## src/rtl/adc_dump_ctrl.sv

```systemverilog
// adc_dump_ctrl: streams captured ADC samples from the capture memory to the ADC pads under a divided CLK_RD.
// Build macro ADC_DUMP_LOOP_EN adds a loop_i input for endless repeated dumps (terminated only by abort/reset).
module adc_dump_ctrl #(
  parameter int DATA_W = 18,
  parameter int ADDR_W = 14,
  parameter int DIV_W  = 8
) (
  input  logic              clk_i,
  input  logic              rst_i,
  input  logic              start_i,
  input  logic              abort_i,
  input  logic [ADDR_W-1:0] base_addr_i,
  input  logic [ADDR_W:0]   length_i,
  input  logic [DIV_W-1:0]  clk_div_i,
`ifdef ADC_DUMP_LOOP_EN
  input  logic              loop_i,
`endif
  output logic              mem_rd_en_o,
  output logic [ADDR_W-1:0] mem_rd_addr_o,
  input  logic [DATA_W-1:0] mem_rd_data_i,
  output logic [DATA_W-1:0] adc_data_o,
  output logic              adc_data_valid_o,
  output logic              clk_rd_o,
  output logic              busy_o,
  output logic              done_o
);

  typedef enum logic [1:0] {IDLE, PREFETCH, RUN, DONE} state_e;

  state_e            state_q;
  logic [ADDR_W-1:0] base_q;
  logic [ADDR_W:0]   len_q;
  logic [ADDR_W:0]   idx_q;
  logic [DIV_W-1:0]  div_q;
  logic [DIV_W-1:0]  cnt_q;
  logic [DATA_W-1:0] pref_q;
  logic              loop_q;
  logic              first_q;
  logic              rd_pend_q;
  logic              rd_en_q;
  logic [ADDR_W-1:0] rd_addr_q;
  logic [DATA_W-1:0] data_q;
  logic              valid_q;
  logic              clk_rd_q;
  logic              busy_q;
  logic              done_q;

  logic loop_in;
`ifdef ADC_DUMP_LOOP_EN
  assign loop_in = loop_i;
`else
  assign loop_in = 1'b0;
`endif

  logic [DIV_W-1:0]  div_clamp_d;
  logic [ADDR_W:0]   idx_cur_d;
  logic [ADDR_W:0]   idx_new_d;
  logic              wrap_d;
  logic              rd_more_d;
  logic [ADDR_W-1:0] rd_addr_d;
  logic              tick_d;
  logic              fall_d;
  logic              finish_d;
  logic              launch_d;

  // Half-periods below 2 would leave no room for the one-cycle memory latency between launches.
  assign div_clamp_d = (clk_div_i < DIV_W'(2)) ? DIV_W'(2) : clk_div_i;

  // idx_q == len_q after the last launch; in loop mode that position aliases back to sample 0.
  assign idx_cur_d = (idx_q == len_q) ? '0 : idx_q;
  assign idx_new_d = idx_cur_d + (ADDR_W+1)'(1);
  assign wrap_d    = (idx_new_d == len_q);
  assign rd_more_d = !wrap_d || loop_q;
  assign rd_addr_d = base_q + (wrap_d ? '0 : idx_new_d[ADDR_W-1:0]);

  assign tick_d   = (cnt_q == div_q - DIV_W'(1));
  assign fall_d   = tick_d && clk_rd_q;
  assign finish_d = fall_d && (idx_q == len_q) && !loop_q;
  assign launch_d = first_q || (fall_d && !finish_d);

  always_ff @(posedge clk_i) begin
    if (rst_i) begin
      state_q   <= IDLE;
      base_q    <= '0;
      len_q     <= '0;
      idx_q     <= '0;
      div_q     <= '0;
      cnt_q     <= '0;
      pref_q    <= '0;
      loop_q    <= 1'b0;
      first_q   <= 1'b0;
      rd_pend_q <= 1'b0;
      rd_en_q   <= 1'b0;
      rd_addr_q <= '0;
      data_q    <= '0;
      valid_q   <= 1'b0;
      clk_rd_q  <= 1'b0;
      busy_q    <= 1'b0;
      done_q    <= 1'b0;
    end else if (abort_i) begin
      state_q   <= IDLE;
      cnt_q     <= '0;
      first_q   <= 1'b0;
      rd_pend_q <= 1'b0;
      rd_en_q   <= 1'b0;
      data_q    <= '0;
      valid_q   <= 1'b0;
      clk_rd_q  <= 1'b0;
      busy_q    <= 1'b0;
      done_q    <= 1'b0;
    end else begin
      done_q    <= 1'b0;
      rd_en_q   <= 1'b0;
      rd_pend_q <= rd_en_q;
      if (rd_pend_q) pref_q <= mem_rd_data_i;

      case (state_q)
        IDLE: begin
          if (start_i) begin
            busy_q <= 1'b1;
            if (length_i == '0) begin
              state_q <= DONE;
            end else begin
              base_q    <= base_addr_i;
              len_q     <= length_i;
              div_q     <= div_clamp_d;
              loop_q    <= loop_in;
              idx_q     <= '0;
              rd_en_q   <= 1'b1;
              rd_addr_q <= base_addr_i;
              state_q   <= PREFETCH;
            end
          end
        end
        PREFETCH: begin
          if (rd_pend_q) begin
            state_q  <= RUN;
            cnt_q    <= '0;
            clk_rd_q <= 1'b0;
            first_q  <= 1'b1;
          end
        end
        RUN: begin
          // The first launch stands in for a falling edge, so the divider holds at 0 for it.
          first_q <= 1'b0;
          if (first_q) begin
            cnt_q <= '0;
          end else if (tick_d) begin
            cnt_q    <= '0;
            clk_rd_q <= ~clk_rd_q;
          end else begin
            cnt_q <= cnt_q + DIV_W'(1);
          end
          if (launch_d) begin
            data_q  <= pref_q;
            valid_q <= 1'b1;
            idx_q   <= idx_new_d;
            if (rd_more_d) begin
              rd_en_q   <= 1'b1;
              rd_addr_q <= rd_addr_d;
            end
          end
          if (finish_d) begin
            data_q  <= '0;
            valid_q <= 1'b0;
            state_q <= DONE;
          end
        end
        DONE: begin
          done_q  <= 1'b1;
          busy_q  <= 1'b0;
          state_q <= IDLE;
        end
        default: state_q <= IDLE;
      endcase
    end
  end

  assign mem_rd_en_o      = rd_en_q;
  assign mem_rd_addr_o    = rd_addr_q;
  assign adc_data_o       = data_q;
  assign adc_data_valid_o = valid_q;
  assign clk_rd_o         = clk_rd_q;
  assign busy_o           = busy_q;
  assign done_o           = done_q;

endmodule

```

## config.mk

```make
export PLATFORM = ihp-sg13g2
export DESIGN_NAME = adc_dump_ctrl
export DESIGN_NICKNAME = d
export VERILOG_FILES = /design/src/rtl/adc_dump_ctrl.sv
export SDC_FILE = /design/constraint.sdc
export NUM_CORES = 1
export LEC_CHECK = 0
export BUFFER_PORTS_ARGS = -buffer_cell sg13g2_buf_4
export CAP_MARGIN = 10
export CORE_ASPECT_RATIO = 1.25
export CORE_UTILIZATION = 30
export CTS_CLUSTER_SIZE = 5
export DETAILED_ROUTE_END_ITERATION = 10
export PLACE_DENSITY = 0.46
export SYNTH_ARGS = -nofsm -noshare
export SYNTH_HDL_FRONTEND = slang
export SYNTH_SLANG_ARGS = --single-unit
export TNS_END_PERCENT = 30
```

## constraint.sdc

```tcl
create_clock -name clk_i -period 2.3 [get_ports clk_i]
set_input_delay 0.23 -clock clk_i [delete_from_list [all_inputs] [get_ports clk_i]]
set_output_delay 0.23 -clock clk_i [all_outputs]
set_load 0.01 [all_outputs]
```

Word level (Yosys, flattened, before mapping)
Index checks and enable logic that the tools add are counted.

Muxes and demuxes: 39. Magnitude comparators: 1. Add/subtract/negate cells: 4. Reductions and logical operators: 22. Bitwise operators: 3. Equal/unequal tests: 14.

Operators with widths (count): two-way mux 14 bit (5); two-way mux 15 bit (4); two-way mux 18 bit (2); two-way mux 8 bit (4); equality test 15 bit (2); case mux 15 bit (2 select lines) (1); case mux 14 bit (2 select lines) (1); inequality test 2 bit (second input constant) (8); case mux 8 bit (2 select lines) (1); adder 15 x 1 -> 15 bit (second input constant) (1); zero test 15 bit (1); adder 14 bit (1); two-way mux 1 bit (12); adder 8 x 1 -> 8 bit (second input constant) (1); equality test 8 bit (1); less-than comparator 8 x 2 -> 1 bit (second input constant) (1); two-way mux 2 bit (4); case mux 1 bit (2 select lines) (4); case mux 2 bit (4 select lines) (1); AND reduction 2 bit (4); AND reduction 4 bit (2); nonzero test 2 bit (4); subtractor 8 x 1 -> 8 bit (second input constant) (1); AND reduction 6 bit (1); 10 further kinds (16).

Register bits after elaboration: 119. Logic and storage cells: 99.

Longest topological paths before layout
Gate-level depths: netlist (run 1).

Word-level depth: 9. Gate-level depth with buffers: 18.

Worst setup path after synthesis (run 1)
No wires, ideal clock.

Kind: register to register. From: register idx_q[10]. To: register rd_addr_q[12] (netlist: mem_rd_addr_o[12]). Arrival: 2062 ps. Cell stages (with the launch flop): 17. Buffers on the path: 3. Required time: 2174 ps. Clock period less this slack: 2188 ps. Setup slack: 112 ps. Cells stage by stage: dfrbpq_1 buf_8 xor2_1 nor4_2 and4_1 buf_8 a21o_1 buf_1 mux2_1 a221oi_1 nand4_1 a22oi_1 a21o_2 nor2_2 mux2_1 mux2_1 o21ai_1.

Cells in the longest elaborated chain, start to end: 9. Elaborated cells on any way between the ends: 17.

RTL lines: start, declared (line 33) `logic [ADDR_W:0] idx_q;`; start signal, assigned (line 157) `idx_q <= idx_new_d;`; equality test 15 bit (line 70, 78); two-way mux 15 bit (line 70) `assign idx_cur_d = (idx_q == len_q) ? '0 : idx_q;`; adder 15 x 1 -> 15 bit (line 71) `assign idx_new_d = idx_cur_d + (ADDR_W+1)'(1);`; equality test 15 bit (line 72) `assign wrap_d = (idx_new_d == len_q);`; two-way mux 14 bit (line 74) `assign rd_addr_d = base_q + (wrap_d ? '0 : idx_new_d[ADDR_W-1:0]);`; adder 14 bit (line 74); two-way mux 14 bit (line 158) `if (rd_more_d) begin`; two-way mux 14 bit (line 154) `if (launch_d) begin`; case mux 14 bit (2 select lines) (line 117) `case (state_q)`; end signal, assigned (line 130) `rd_addr_q <= base_addr_i;`; end signal, assigned (line 160) `rd_addr_q <= rd_addr_d;`; end, declared (line 41) `logic [ADDR_W-1:0] rd_addr_q;`.

Several ways; a longest one is shown, not always the timed one. The select of a mux whose other input is x is not followed. A chain may end at the register's enable or synchronous reset.

Final worst setup path (run 1)
From: register idx_q[8]. To: register rd_addr_q[10] (netlist: mem_rd_addr_o[10]).

The elaborated chain is that of the path after synthesis.

==> results of run 1 <==
[worst max-delay path, stage by stage (launching register included)]
cell and delay (ns):
dfrbpq_2 0.19, xor2_1 0.14, nor4_2 0.16, and4_2 0.27
buf_8 0.10, a22oi_1 0.08, a21o_1 0.14, nor4_2 0.21
nor4_2 0.10, a221oi_1 0.17, buf_2 0.12, buf_2 0.08
mux2_1 0.16, xnor2_1 0.10, o21ai_1 0.10, a21oi_1 0.07
[sequential cells by signal, indices dropped and copies added (netlist names), 2 cells and up]
register       flops
adc_data_o        18
pref_q            18
base_q            14
state_q            2
len_q             15
mem_rd_addr_o     14
cnt_q              8
div_q              8
idx_q             15
[synth_stat cells (6+ instances only)]
cell type | n | area, µm²
and4_1 | 6 | 87.1
and3_1 | 8 | 102
nor2b_1 | 18 | 163
o21ai_1 | 64 | 581
or2_1 | 9 | 81.6
xnor2_1 | 36 | 523
nor4_2 | 6 | 131
mux2_1 | 12 | 218
nand3_1 | 42 | 381
xor2_1 | 24 | 348
buf_2 | 22 | 200
dfrbpq_1 | 119 | 5830
nor2_1 | 65 | 472
nand2_1 | 197 | 1430
and2_1 | 12 | 109
nor4_1 | 14 | 152
nand3b_1 | 7 | 88.9
buf_8 | 10 | 236
a221oi_1 | 10 | 145
a22oi_1 | 9 | 97.6
buf_4 | 13 | 189
inv_1 | 34 | 185
buf_1 | 47 | 341
nand4_1 | 16 | 174
nand2b_1 | 11 | 99.8
a21oi_1 | 134 | 1220
nor3_1 | 32 | 290
a21o_1 | 11 | 140
[per-layer routing]
layer   share of wire [%]  routed length, µm
Metal2                 56              19400
Metal3                 42              14800
Metal4                2.1                731
Metal5                  0                  0
[worst paths after layout]
path	cells past startpoint	to	startpoint	slack, ns
min	3	pref_q[2]	mem_rd_data_i[2]	0.03
max	15	mem_rd_addr_o[10]	idx_q[8]	-0.01
max reg2reg	15	mem_rd_addr_o[10]	idx_q[8]	-0.01
min reg2reg	2	mem_rd_addr_o[11]	mem_rd_addr_o[11]	0.29
[cell families after synthesis]
kind of cell	after synthesis	synth area share [%]
AND/OR/NAND/NOR	462	27.9
AO/OA/AOI/OAI	233	15.6
buffers and inverters	128	8.36
flip-flops	119	40.5
XOR/XNOR	60	6.05
multiplexers	12	1.51
other	1	0.0504
[power by group through the flow]
stage               Clock, mW  Combinational (mW)  Sequential (mW)
global placement            0               0.427             2.91
CTS                      2.97               0.441             2.89
global route             3.09               0.504             2.89
floorplan                   0               0.244             2.90
detailed placement          0               0.427             2.91
finish                   2.93               0.455             2.89
[cell type report]
class	count	area (µm²)	area share (%)
clock buffers	49	1500	7.72
clock inverters	9	49.0	0.251
inverters	35	198	1.01
multi-input cells	767	7530	38.6
flip-flops and latches	119	5840	30.0
tie cells	119	864	4.43
repair buffers	323	3500	18.0
[repair_timing]
item,4_1_cts,5_1_grt
endpoints found under the hold margin,0,3
setup buffers,8,15
endpoints found under the setup margin,14,27
pin swaps,33,37
resized for setup,29,55
hold buffers,0,3
==> results.sh, run 1 <==
export IMPL_final_common_cell="nand2_1"
export IMPL_tightest_slew_ns=0.348
export IMPL_grtUsagemetal3_pct=11.0
export IMPL_setup_viol_count_final=4
export IMPL_use_metal2_pct=19.0
export IMPL_status="finished with violations"
export IMPL_clkSinkCount=119
export IMPL_swShare_pct=18.0
export IMPL_p_leak_nw=1830
export IMPL_synth_seq_area_share_pct=40.5
export IMPL_utilization_pct=41.2
export IMPL_clock_root_buffer="buf_8"
export IMPL_cts_tree="built"
export IMPL_grt_busiest_layer="Metal2"
export IMPL_layout_common_cells="nand2_1, buf_1, a21oi_1"
export IMPL_drv_fanout=1
export IMPL_setup_ws_ns=-0.0122
export IMPL_rsz0062_at_grt="true"
export IMPL_path_max_fanout=5
export IMPL_power_mw=6.27
export IMPL_numCtsBuffers=49
export IMPL_slew_viol_final=0
export IMPL_die_h_um=280
export IMPL_cp_required_ns=2.55
export IMPL_grtUsagemetal4_pct=0
export IMPL_start_kind="flip-flop"
export IMPL_first_pass_iters=5
export IMPL_drc=0
export IMPL_grt_ovfl_total=0
export IMPL_cap_viol_max_count=0
export IMPL_dpl_cell_area_um2=17200
export IMPL_clk_latency_ns=0.38
export IMPL_die_x_um=231
export IMPL_pwr_share_comb_pct=7.3
export IMPL_period_share_pct=101
export IMPL_violations="max-fanout violations, negative setup slack"
export IMPL_num_antenna_cells=0
export IMPL_worstPathArrival_ns=2.56
export IMPL_nFillCells=3050
export IMPL_ys_warn_count=1
export IMPL_stdcell_area_um2=19500
export IMPL_synth_cell_type_count=38
export IMPL_slew_headroom_pct=86.1
export IMPL_grt_pass1_vias=7975
export IMPL_vdd_ir_drop_worst_v=0.00762
export IMPL_vias_per_cell=5.53
export IMPL_drt_initial_drc_count=456
export IMPL_via_count=7853
export IMPL_place_ws_ns=-0.141
export IMPL_fmax_mhz=432
export IMPL_syn_area_um2=14400
export IMPL_place_inst=1337
export IMPL_crit_path_end_kind="flip-flop"
export IMPL_seq_power_share_pct=46.1
export IMPL_syn_avg_cell_area_um2=14.2
export IMPL_htreeDepth=5
export IMPL_path_class="flip-flop to flip-flop"
export IMPL_die_area_um2=64600
export IMPL_dp_hpwl_mm=28.4
export IMPL_area_growth_syn_to_layout_pct=35.4
export IMPL_drive_gt1_share_pct=18.6
export IMPL_wl_mm=35.0
export IMPL_ys_seq_elements=119
export IMPL_hold_path_class="input port to flip-flop"
export IMPL_pwr_share_clk_pct=46.7
export IMPL_grt_pass1_wl_mm=53.6
export IMPL_antenna_found_initial=0
export IMPL_whs_ns=0.0283
export IMPL_ys_flop_type="dfrbpq_1"
export IMPL_grt_max_degree=17
export IMPL_grt_usage_pct=7.25
export IMPL_p_int_mw=5.14
export IMPL_io_pins=96
export IMPL_clk_pin_slew_worst_paths_ns=0.02
export IMPL_initial_core_util_pct=30.5
export IMPL_power_density_nw_per_um2=322
export IMPL_nets=1473
export IMPL_routedWlPerCell_um=24.6
export IMPL_fin_skew_ns=0.00983
export IMPL_core_area_um2=47300
export IMPL_hold_viol_final=0
export IMPL_stdcell_count=1421
export IMPL_tns_ns=-0.0291
export IMPL_gp_congestion=0.494
export IMPL_rows=64
export IMPL_clock_path_buffers=3
export IMPL_io_buffers=95
export IMPL_switchingPower_mw=1.13
export IMPL_synth_cells=1015
export IMPL_fin_crit_ns=2.31
export IMPL_ant_nets=0
export IMPL_taps=0
Note: power is estimated with default switching activity, not from simulation.
==> run 2: changes to the inputs <==
--- a/config.mk
+++ b/config.mk
@@ -11,7 +11,8 @@
 export CORE_UTILIZATION = 30
 export CTS_CLUSTER_SIZE = 5
 export DETAILED_ROUTE_END_ITERATION = 10
-export PLACE_DENSITY = 0.46
+export PLACE_DENSITY = 0.44
+export REMOVE_ABC_BUFFERS = 1
 export SYNTH_ARGS = -nofsm -noshare
 export SYNTH_HDL_FRONTEND = slang
 export SYNTH_SLANG_ARGS = --single-unit
==> constraint.sdc (replaced) <==
create_clock -name clk_i -period 2.8 [get_ports clk_i]
set_input_delay 0.28 -clock clk_i [delete_from_list [all_inputs] [get_ports clk_i]]
set_output_delay 0.28 -clock clk_i [all_outputs]
set_load 0.01 [all_outputs]
==> results.sh, run 2 (synthesized netlist as in run 1, its figures left out) <==
export IMPL_status="finished with violations"
export IMPL_violations="max-fanout violations"
export IMPL_routedWlPerCell_um=26.7
export IMPL_start_kind="flip-flop"
export IMPL_gp_congestion=0.506
export IMPL_reg2reg_to="mem_rd_addr_o[6]"
export IMPL_fin_crit_ns=2.52
export IMPL_grt_usage_pct=7.24
export IMPL_utilization_pct=38.1
export IMPL_wl_metal4_um=774
export IMPL_path_max_fanout=8
export IMPL_first_pass_iters=4
export IMPL_crit_path_end_kind="flip-flop"
export IMPL_ant_nets=0
export IMPL_final_common_cell="nand2_1"
export IMPL_cts_hold_buf=0
export IMPL_layout_common_cells="nand2_1, a21oi_1, tiehi"
export IMPL_io_buffers=95
export IMPL_die_area_um2=64600
export IMPL_grt_pass1_wl_mm=53.4
export IMPL_wl_mm=34.8
export IMPL_numCtsBuffers=49
export IMPL_stdcell_count=1304
export IMPL_area_growth_syn_to_layout_pct=25.2
export IMPL_hold_path_end="pref_q[7]"
export IMPL_path_class="flip-flop to flip-flop"
export IMPL_reg2reg_depth=16
export IMPL_io_pins=96
export IMPL_dp_hpwl_mm=27.8
export IMPL_period_share_pct=90.0
export IMPL_core_area_um2=47300
export IMPL_htreeDepth=5
export IMPL_slew_viol_final=0
export IMPL_cts_tree="built"
export IMPL_nFillCells=3155
export IMPL_r2r_start="idx_q[0]"
export IMPL_antenna_found_initial=0
export IMPL_cap_viol_max_count=0
export IMPL_setup_viol_count_final=0
export IMPL_clock_root_buffer="buf_8"
export IMPL_via_count=7504
export IMPL_rows=64
export IMPL_initial_core_util_pct=30.5
export IMPL_clk_latency_ns=0.37
export IMPL_grt_max_degree=17
export IMPL_clk_pin_slew_worst_paths_ns=0.03
export IMPL_slew_headroom_pct=83.5
export IMPL_dr_wl_metal3_mm=14.8
export IMPL_dpl_cell_area_um2=16400
export IMPL_setup_ws_ns=0.281
export IMPL_whs_ns=0.0779
export IMPL_grt_pass1_vias=7751
export IMPL_hold_path_class="input port to flip-flop"
export IMPL_vdd_ir_drop_worst_v=0.00960
export IMPL_drive_gt1_share_pct=13.9
export IMPL_tns_ns=0
export IMPL_grt_ovfl_total=0
export IMPL_tightest_slew_ns=0.413
export IMPL_reg2reg_slack_ns=0.28
export IMPL_drv_fanout=1
export IMPL_wl_metal2_mm=19.1
export IMPL_taps=0
export IMPL_num_antenna_cells=0
export IMPL_worstPathArrival_ns=2.76
export IMPL_fin_skew_ns=0.00700
export IMPL_rsz0062_at_grt="false"
export IMPL_p_leak_nw=1890
export IMPL_fmax_mhz=397
export IMPL_vias_per_cell=5.75
export IMPL_power_mw=5.10
export IMPL_die_h_um=280
export IMPL_nets=1356
export IMPL_drt_initial_drc_count=306
export IMPL_clkSinkCount=119
export IMPL_place_ws_ns=0.110
export IMPL_hold_depth=2
export IMPL_hold_viol_final=0
export IMPL_stdcell_area_um2=18000
export IMPL_die_x_um=231
export IMPL_drc=0
export IMPL_place_inst=1237
export IMPL_clock_path_buffers=3
export IMPL_hp_start="rst_i"
export IMPL_cp_required_ns=3.04
export IMPL_power_density_nw_per_um2=283
run 2: cell types whose count changed in the layout (fill, tap and decap cells not counted), sizes merged:
cell	delta
buf	-114
dlygate4sd3	-3
run 2: worst max path at each step:
| stage | end | cells after the start | slack [ns] | from |
|---|---|---|---|---|
| 2_1_floorplan | mem_rd_addr_o[12] | 13 | -0.40 | idx_q[0] |
| 3_3_place_gp | mem_rd_addr_o[6] | 17 | 0.09 | idx_q[2] |
| 3_5_place_dp | mem_rd_addr_o[6] | 15 | 0.11 | idx_q[0] |
| 4_1_cts | mem_rd_addr_o[6] | 15 | 0.08 | idx_q[0] |
| 5_1_grt | mem_rd_addr_o[13] | 15 | 0.005 | idx_q[1] |
| 6_report | mem_rd_addr_o[6] | 16 | 0.28 | idx_q[0] |
run 2: report_power, final:
part,internal [mW],switching (mW)
clock,1.70,0.702
combinational,0.134,0.184
sequential,2.35,0.0255
run 2: layout make-up:
cell class / count / area (µm²) / share of cell area (%)
Multi-Input combinational cell: 767 / 7360 / 40.8
Sequential cell: 119 / 5830 / 32.4
Tie cell: 119 / 864 / 4.79
Inverter: 35 / 192 / 1.07
Clock buffer: 49 / 1500 / 8.35
Timing Repair Buffer: 206 / 2220 / 12.3
Clock inverter: 9 / 49.0 / 0.272
run 2: worst max-delay path, stage by stage, from the launching register on:
cell	delay, ns
dfrbpq_1	0.24
xor2_1	0.13
nor4_2	0.18
and4_1	0.25
buf_1	0.21
a22oi_1	0.11
or3_1	0.15
a221oi_1	0.14
nand4_1	0.14
buf_2	0.13
buf_1	0.15
buf_2	0.15
o21ai_1	0.07
xor2_1	0.10
o21ai_1	0.10
nand2_1	0.07
a21oi_1	0.07
run 2: what timing repair did:
item / 4_1_cts / 5_1_grt
gates resized for setup: 0 / 5
setup buffers: 0 / 9
endpoints found under the hold margin: 0 / 0
endpoints found under the setup margin: 0 / 14
run 2: layer usage:
layer   vias to the layer above  track usage [%]  part of all wire [%]
Metal1                     3992                -                     -
Metal5                        -                0                  0.15
Metal3                      120             11.2                    43
Metal2                     3378             18.5                    55
Metal4                       14           0.0548                   2.2
==> run 3: changes to the inputs <==
==> constraint.sdc (replaced) <==
create_clock -name clk_i -period 3.15 [get_ports clk_i]
set_input_delay 0.315 -clock clk_i [delete_from_list [all_inputs] [get_ports clk_i]]
set_output_delay 0.315 -clock clk_i [all_outputs]
set_load 0.01 [all_outputs]
==> results.sh, run 3 (synthesized netlist as in run 1, its figures left out) <==
export IMPL_drv_fanout=1
export IMPL_crit_slowest_cell="dfrbpq_1"
export IMPL_numCtsBuffers=49
export IMPL_hp_start="mem_rd_data_i[7]"
export IMPL_via_count=7425
export IMPL_rows=64
export IMPL_path_max_fanout=8
export IMPL_hold_viol_final=0
export IMPL_core_area_um2=47300
export IMPL_crit_path_end_kind="flip-flop"
export IMPL_postCtsSetupBuffers=0
export IMPL_nets=1325
export IMPL_fmax_mhz=363
export IMPL_path_class="flip-flop to flip-flop"
export IMPL_io_pins=96
export IMPL_cp_required_ns=3.39
export IMPL_clkSinkCount=119
export IMPL_vdd_ir_drop_worst_v=0.00663
export IMPL_rsz0062_at_grt="false"
export IMPL_grt_usage_pct=7.29
export IMPL_grt_ovfl_total=0
export IMPL_crit_top_cell="buf_1"
export IMPL_taps=0
export IMPL_p_leak_nw=1920
export IMPL_tightest_slew_ns=0.430
export IMPL_cts_tree="built"
export IMPL_r2r_start="idx_q[8]"
export IMPL_cap_viol_max_count=0
export IMPL_grt_max_degree=17
export IMPL_setup_viol_count_final=0
export IMPL_htreeDepth=5
export IMPL_cp_depth=17
export IMPL_status="finished with violations"
export IMPL_crit_end="mem_rd_addr_o[4]"
export IMPL_power_density_nw_per_um2=255
export IMPL_slew_headroom_pct=82.8
export IMPL_clock_root_buffer="buf_8"
export IMPL_clock_path_buffers=3
export IMPL_antenna_found_initial=0
export IMPL_area_growth_syn_to_layout_pct=23.4
export IMPL_hold_path_class="input port to flip-flop"
export IMPL_die_x_um=231
export IMPL_wl_mm=34.8
export IMPL_clk_pin_slew_worst_paths_ns=0.03
export IMPL_drc=0
export IMPL_clk_latency_ns=0.37
export IMPL_critical_path_top_delay_family="simple AND/OR/NAND/NOR gates"
export IMPL_stdcell_area_um2=17800
export IMPL_nFillCells=3098
export IMPL_routedWlPerCell_um=27.3
export IMPL_crit_path_cell_trace="xor2_1 -> nor4_2 -> and4_1 -> buf_1 -> a22oi_1 -> or3_1 -> a221oi_1 -> nand4_1 -> buf_1 -> buf_1 -> buf_2 -> nand2_1 -> xnor2_1 -> nor2_1 -> nor3_1 -> a21oi_1 -> nor2_1"
export IMPL_fin_skew_ns=0.00842
export IMPL_layout_common_cells="nand2_1, a21oi_1, dfrbpq_1, tiehi, buf_4"
export IMPL_start_kind="flip-flop"
export IMPL_die_area_um2=64600
export IMPL_reg2reg_to="mem_rd_addr_o[4]"
export IMPL_reg2reg_depth=17
export IMPL_max_stage_delay_ns=0.30
export IMPL_drt_initial_drc_count=417
export IMPL_first_pass_iters=4
export IMPL_crit_start="idx_q[8]"
export IMPL_dp_hpwl_mm=27.4
export IMPL_fin_crit_ns=2.76
export IMPL_cts_resized=0
export IMPL_reg2reg_slack_ns=0.39
export IMPL_initial_core_util_pct=30.5
export IMPL_slew_viol_final=0
export IMPL_path_buf_inv=4
export IMPL_io_buffers=95
export IMPL_violations="max-fanout violations"
export IMPL_gp_congestion=0.496
export IMPL_die_h_um=280
export IMPL_period_share_pct=87.6
export IMPL_grt_pass1_wl_mm=53.8
export IMPL_vias_per_cell=5.83
export IMPL_drive_gt1_share_pct=13.7
export IMPL_ant_nets=0
export IMPL_whs_ns=0.120
export IMPL_final_common_cell="nand2_1"
export IMPL_num_antenna_cells=0
export IMPL_cts_hold_buf=0
export IMPL_dpl_cell_area_um2=16200
export IMPL_worstPathArrival_ns=3.00
export IMPL_grt_pass1_vias=7662
[run 3: where the power goes]
group,total [mW],internal (mW),switching [mW]
Sequential,2.12,2.09,0.0252
Clock,2.14,1.51,0.631
Combinational,0.271,0.109,0.162
[run 3: per-layer routing]
| layer | up-vias | share of wire [%] | global-route usage, % | wire [µm] |
|---|---|---|---|---|
| Metal1 | 3927 | - | - | - |
| Metal2 | 3365 | 55 | 19.1 | 19200 |
| Metal3 | 131 | 43 | 11.0 | 14800 |
| Metal4 | 2 | 2.2 | 0.0274 | 777 |
| Metal5 | - | 0.020 | 0 | 7 |
[run 3: layout make-up]
type / instances / area (µm²) / share of cell area [%]
multi-input combinational: 767 / 7350 / 41.4
sequential: 119 / 5830 / 32.8
timing repair buffer: 175 / 1980 / 11.1
clock buffer: 49 / 1500 / 8.47
tie: 119 / 864 / 4.86
inverter: 35 / 192 / 1.08
clock inverter: 9 / 49.0 / 0.276
[run 3: metrics by stage]
stage               setup WS (ns)  utilization [%]  TNS [ns]  instances  total power, mW
finish                      0.392             37.6         0       1273             4.53
CTS                         0.381             37.6         0       1273             4.57
global route               0.0879             37.6         0       1273             4.69
floorplan                 -0.0478                -    -0.254       1040             2.26
detailed placement          0.376             34.3         0       1215             2.40
global placement            0.386             34.3         0       1215             2.40
[run 3: worst reg2reg max path: cells and delay by family (launching register included)]
family          cells  stage delay [ns]
compound gates      3             0.32
xor+xnor            2             0.22
buf+inv             4             0.68
flops               1             0.30
simple gates        8             1.10
[run 3: worst min-delay path by stage]
stage	endpoint	cells past startpoint
after floorplan	base_q[9]	2
after global placement	pref_q[14]	2
after detailed placement	pref_q[17]	2
after CTS	pref_q[15]	3
after global routing	len_q[1]	3
final	pref_q[7]	3
